<file path="config.mk">
export PLATFORM = ihp-sg13g2
export DESIGN_NAME = branch_sequencer
export DESIGN_NICKNAME = d
export VERILOG_FILES = /design/src/rtl/branch_sequencer.sv
export SDC_FILE = /design/constraint.sdc
export NUM_CORES = 1
export LEC_CHECK = 0
export ABC_AREA = 0
export ABC_CLOCK_PERIOD_IN_PS = 2100
export BUFFER_PORTS_ARGS = -buffer_cell sg13g2_buf_2
export CAP_MARGIN = 20
export CORE_ASPECT_RATIO = 2
export CORE_MARGIN = 20
export CORE_UTILIZATION = 55
export CTS_CLUSTER_SIZE = 4
export DETAILED_ROUTE_END_ITERATION = 8
export GPL_ROUTABILITY_DRIVEN = 0
export GPL_TIMING_DRIVEN = 0
export PLACE_DENSITY = 0.76
export SYNTH_ARGS = -nofsm -noshare
export SYNTH_HDL_FRONTEND = slang
export SYNTH_SLANG_ARGS = --single-unit
</file>
<file path="constraint.sdc">
create_clock -name clk -period 2.1 [get_ports clk]
set_clock_uncertainty 0.2 [all_clocks]
set_input_delay 0.21 -clock clk [delete_from_list [all_inputs] [get_ports clk]]
set_output_delay 0.21 -clock clk [all_outputs]
set_load 0.02 [all_outputs]
</file>
<file path="src/rtl/branch_sequencer.sv">
// Program-counter sequencer: sequential issue, taken branches, CALL/RET through a
// return-address stack, stall hold, a one-cycle flush bubble per redirect, sticky stack faults.
module branch_sequencer #(
  parameter int unsigned     ADDR_W      = 16,
  parameter int unsigned     STACK_DEPTH = 8,
  parameter logic [ADDR_W-1:0] RESET_PC  = '0
) (
  input  logic                           clk,
  input  logic                           reset,
  input  logic                           stall,
  input  logic                           is_branch,
  input  logic                           jump,
  input  logic                           is_call,
  input  logic                           is_ret,
  input  logic [ADDR_W-1:0]              target,
  output logic [ADDR_W-1:0]              pc,
  output logic                           issue_valid,
  output logic                           flush,
  output logic [$clog2(STACK_DEPTH):0]   depth,
  output logic                           fault,
  output logic [1:0]                     fault_code
);

  localparam int unsigned PW = $clog2(STACK_DEPTH);
  localparam int unsigned DW = PW + 1;
  localparam logic [DW-1:0] DepthMax = DW'(STACK_DEPTH);

  localparam logic [1:0] CodeNone      = 2'b00;
  localparam logic [1:0] CodeOverflow  = 2'b01;
  localparam logic [1:0] CodeUnderflow = 2'b10;

  typedef enum logic [1:0] {StRun, StFlush, StFault} state_e;

  state_e              state_q, state_d;
  logic [ADDR_W-1:0]   pc_q, pc_d;
  logic [DW-1:0]       depth_q, depth_d;
  logic [1:0]          fault_code_q, fault_code_d;
  logic [ADDR_W-1:0]   stack_q [STACK_DEPTH];
  logic                push_en;
  logic [PW-1:0]       push_idx;
  logic [PW-1:0]       pop_idx;
  logic [DW-1:0]       depth_m1;
  logic [ADDR_W-1:0]   pc_inc;

  assign pc_inc   = pc_q + 1'b1;
  assign depth_m1 = depth_q - 1'b1;
  assign push_idx = depth_q[PW-1:0];
  assign pop_idx  = depth_m1[PW-1:0];

  always_comb begin
    state_d      = state_q;
    pc_d         = pc_q;
    depth_d      = depth_q;
    fault_code_d = fault_code_q;
    push_en      = 1'b0;
    unique case (state_q)
      StRun: begin
        if (!stall) begin
          if (is_ret) begin
            if (depth_q == '0) begin
              fault_code_d = CodeUnderflow;
              state_d      = StFault;
            end else begin
              pc_d    = stack_q[pop_idx];
              depth_d = depth_m1;
              state_d = StFlush;
            end
          end else if (is_call) begin
            if (depth_q == DepthMax) begin
              fault_code_d = CodeOverflow;
              state_d      = StFault;
            end else begin
              push_en = 1'b1;
              pc_d    = target;
              depth_d = depth_q + 1'b1;
              state_d = StFlush;
            end
          end else if (is_branch && jump) begin
            pc_d    = target;
            state_d = StFlush;
          end else begin
            pc_d = pc_inc;
          end
        end
      end
      // Bubble is exactly one cycle; stall does not extend it.
      StFlush: state_d = StRun;
      StFault: state_d = StFault;
      default: state_d = StRun;
    endcase
  end

  always_ff @(posedge clk) begin
    if (reset) begin
      state_q      <= StRun;
      pc_q         <= RESET_PC;
      depth_q      <= '0;
      fault_code_q <= CodeNone;
    end else begin
      state_q      <= state_d;
      pc_q         <= pc_d;
      depth_q      <= depth_d;
      fault_code_q <= fault_code_d;
    end
  end

  // Stack contents are don't-care after reset, so no reset on the storage.
  always_ff @(posedge clk) begin
    if (!reset && push_en) begin
      stack_q[push_idx] <= pc_inc;
    end
  end

  assign pc          = pc_q;
  assign issue_valid = (state_q == StRun);
  assign flush       = (state_q == StFlush);
  assign depth       = depth_q;
  assign fault       = (state_q == StFault);
  assign fault_code  = fault_code_q;

endmodule

</file>
==> summary.md <==
| Metric | Value |
|---|---|
| Power, Total | `8540 uW` |
| Synthesized instance count | `760` |
| Root buf cell | `buf_8` |
| Die Span X | `152 um` |
| Final worst path period need | `2.02 ns` |
| Share of cells above drive strength 1 | `0.148` |
| Highest Clock Rate | `494 MHz` |
| Hold path depth | `5` |
| Commonest cells after routing, fill and taps aside | `dfrbpq_1 (152), tiehi (152), o21ai_1 (117)` |
| Reg-to-reg slack, setup | `0.11 ns` |
| Leak pwr | `0.537 uW` |
| # DRC | `0` |
| Hold Crit Class | `in -> reg` |
| Pwr Density | `485 mW/mm^2` |
| Critical Path RT | `2.12 ns` |
| Post-Syn Area | `0.0138 sq mm` |
| Detailed Route WL | `35100 um` |
| Largest family of logic cells by synthesized area | `compound AO/OA/AOI/OAI gates` |
| Dpl hpwl | `27400 um` |
| Xor/xnor share of the synthesized area | `0.0190` |
| Global routing's busiest layer | `Metal2` |
| DRT Pass-1 Iters | `4` |
| Nature of the critical path endpoint | `flip-flop` |
| Crit Path Max Fanout | `8` |
| Max clock buf depth | `3` |
| Path depth of the worst reg2reg path | `8` |
| Via-per-instance ratio | `6.49` |
| # setup viols final | `0` |
| Clk slew on worst S/H paths | `0.02 ns` |
| Port bufs | `44` |
| RR Endpoint | `pc[0]` |
| CTS tree | `done` |
| VDD IR max | `6.92 mV` |
| Metal3 Usage GRT | `0.135` |
| RSZ-0062 raised after global routing | `false` |
| Fin. max-slew vios | `0` |
| Hold EP | `pc[3]` |
| Status | `finished, violations left` |
| Worst-skew pair later-pin latency | `0.37 ns` |
| Setup_tns | `0 ns` |
| Placement row count | `58` |
| DR iter-0 viols | `662` |
| Metal4 global-route usage | `0.0295` |
| #FFs+latches synth | `152` |
| Final-report hold violation count | `0` |
| Worst-margin pin slew | `0.511 ns` |
| Crit Reg-Reg Startpoint | `depth[0]` |
| Diode count | `0` |
| Max-cap violations | `0` |
| Tap cells | `0` |
| Initial antenna violation count | `0` |
| Largest net degree at the start of global routing | `17` |
| Fillcell total | `1115` |
| Crit path from | `stall` |
| Pins over their fanout limit | `1` |
| First-pass GRT wire length | `51700 um` |
| Cell Area, Placed | `0.0157 sq mm` |
| Failing checks | `fanout limit` |
| Die ar. | `0.0401 sq mm` |
| DR WL/cell | `32.1 um` |
| Number of global-route vias before repair | `6585` |
| Unique masters post-synth | `33` |
| Slew headroom | `0.796` |
| GRT overflow | `0` |
| Mux cell area share after synthesis | `0.0836` |
| Sequential share of the synthesized area | `0.541` |
| Setup crit start kind | `primary input` |
| Fraction of the mapped netlist area in simple logic gates | `0.139` |
| Cts bufs inserted | `49` |
| Crit path DAT | `2.04 ns` |
| Mean area per synthesized cell | `18.1 sq um` |
| Die H | `264 um` |
| Via Count | `7101` |
| Fraction of the mapped netlist area in compound gates | `0.161` |
| Final ANT Viol Nets | `0` |
| Syn. warnings | `1` |
| Critical path class | `in -> reg` |
| IO Pins | `48` |
| Final instance area | `0.0176 sq mm` |
| CTS sink cnt | `152` |
| Metal2 track demand over resource | `0.349` |
| Total track usage | `0.120` |
| CORE AREA | `0.0244 sq mm` |
| Fin nets | `1111` |
| Tcrit/Tclk final | `0.964` |
| H-tree levels | `5` |
| Synthesis-to-finish area growth | `27.9%` |
| Starting density of the core | `0.564` |
| Hold Crit Start | `target[3]` |
==> worst max-delay path by stage <==
stage,to,slack [ns],cells past startpoint
6_report,stack_q[1][14],0.08,10
5_1_grt,stack_q[0][13],0.005,9
4_1_cts,stack_q[4][10],0.03,11
3_5_place_dp,pc[3],-0.43,9
3_3_place_gp,pc[3],0.17,6
2_1_floorplan,pc[2],0.56,6
==> stage by stage <==
step | hold WS, ns | setup WS [ns] | instances | utilization
after floorplan | 0.0603 | 0.562 | 911 | -
after global placement | 0.0709 | 0.168 | 955 | 0.625
after detailed placement | 0.0755 | -0.426 | 1019 | 0.644
after CTS | 0.0142 | 0.0300 | 1093 | 0.720
after global routing | 0.0218 | 0.00545 | 1094 | 0.721
final | 0.0318 | 0.0756 | 1094 | 0.721
==> flip-flops by register name (all words and copies together), names as in the netlist <==
| signal | count |
|---|---|
| depth | 4 |
| pc | 16 |
| state_q | 2 |
| stack_q | 128 |
| fault_code | 2 |
==> layer usage <==
| metal | up-vias | share of wire | wire length (um) |
|---|---|---|---|
| Metal5 | - | 0.0010 | 36 |
| Metal4 | 6 | 0.14 | 4830 |
| Metal3 | 415 | 0.34 | 11800 |
| Metal2 | 3348 | 0.53 | 18400 |
| Metal1 | 3332 | - | - |
==> critical path: stages <==
cell and delay (ns):
dlygate4sd3_1 0.36, buf_2 0.09, or3_1 0.13, buf_1 0.11
nor3_2 0.28, nand3_1 0.23, buf_1 0.17, buf_2 0.12
buf_1 0.20, o21ai_1 0.15
==> power breakdown <==
group,switching (uW),internal (uW)
Clock,1020,2270
Sequential,108,4290
Combinational,479,364
==> logic make-up (layout without fill, tap and decap cells) <==
group	count (synthesis)	after routing
AND/OR/NAND/NOR	234	234
AO/OA/AOI/OAI	227	227
flip-flops	152	152
buffers and inverters	91	274
multiplexers	37	37
XOR/XNOR	18	18
other	1	152
==> what timing repair did <==
item                       4_1_cts  5_1_grt
hold endpoints to repair        16        0
hold buffers                    17        0
setup buffers                    0        1
setup endpoints to repair       34       61
gates resized for setup         10        6
==> cell usage after synthesis, drive strengths merged <==
library cell,number,area share
buf,79,0.051
a221oi,20,0.021
and2,7,0.0046
xnor2,14,0.015
o21ai,117,0.077
mux2,13,0.017
nor3,12,0.0084
nand4,6,0.0047
a21oi,73,0.048
nor2,63,0.034
or4,2,0.0021
nand3b,2,0.0018
xor2,4,0.0042
a21o,12,0.011
dfrbpq,152,0.54
mux4,24,0.066
nand2b,4,0.0026
nand3,14,0.0092
nand2,100,0.053
inv,12,0.0047
or2,1,0.00066
tiehi,1,0.00053
nor4,5,0.0047
nor2b,12,0.0079
and3,3,0.0028
a22oi,5,0.0039
or3,3,0.0028
==> layout make-up <==
class                      count  area (sq um)  share of cell area
sequential                   152          7450               0.423
multi-input combinational    516          5550               0.315
clock buffer                  49          1500              0.0854
timing repair buffer         126          1200              0.0681
tie                          152          1100              0.0626
buffer                        79           700              0.0398
inverter                      12          65.3             0.00371
clock inverter                 8          43.5             0.00247
(Power assumes the default switching activity.)
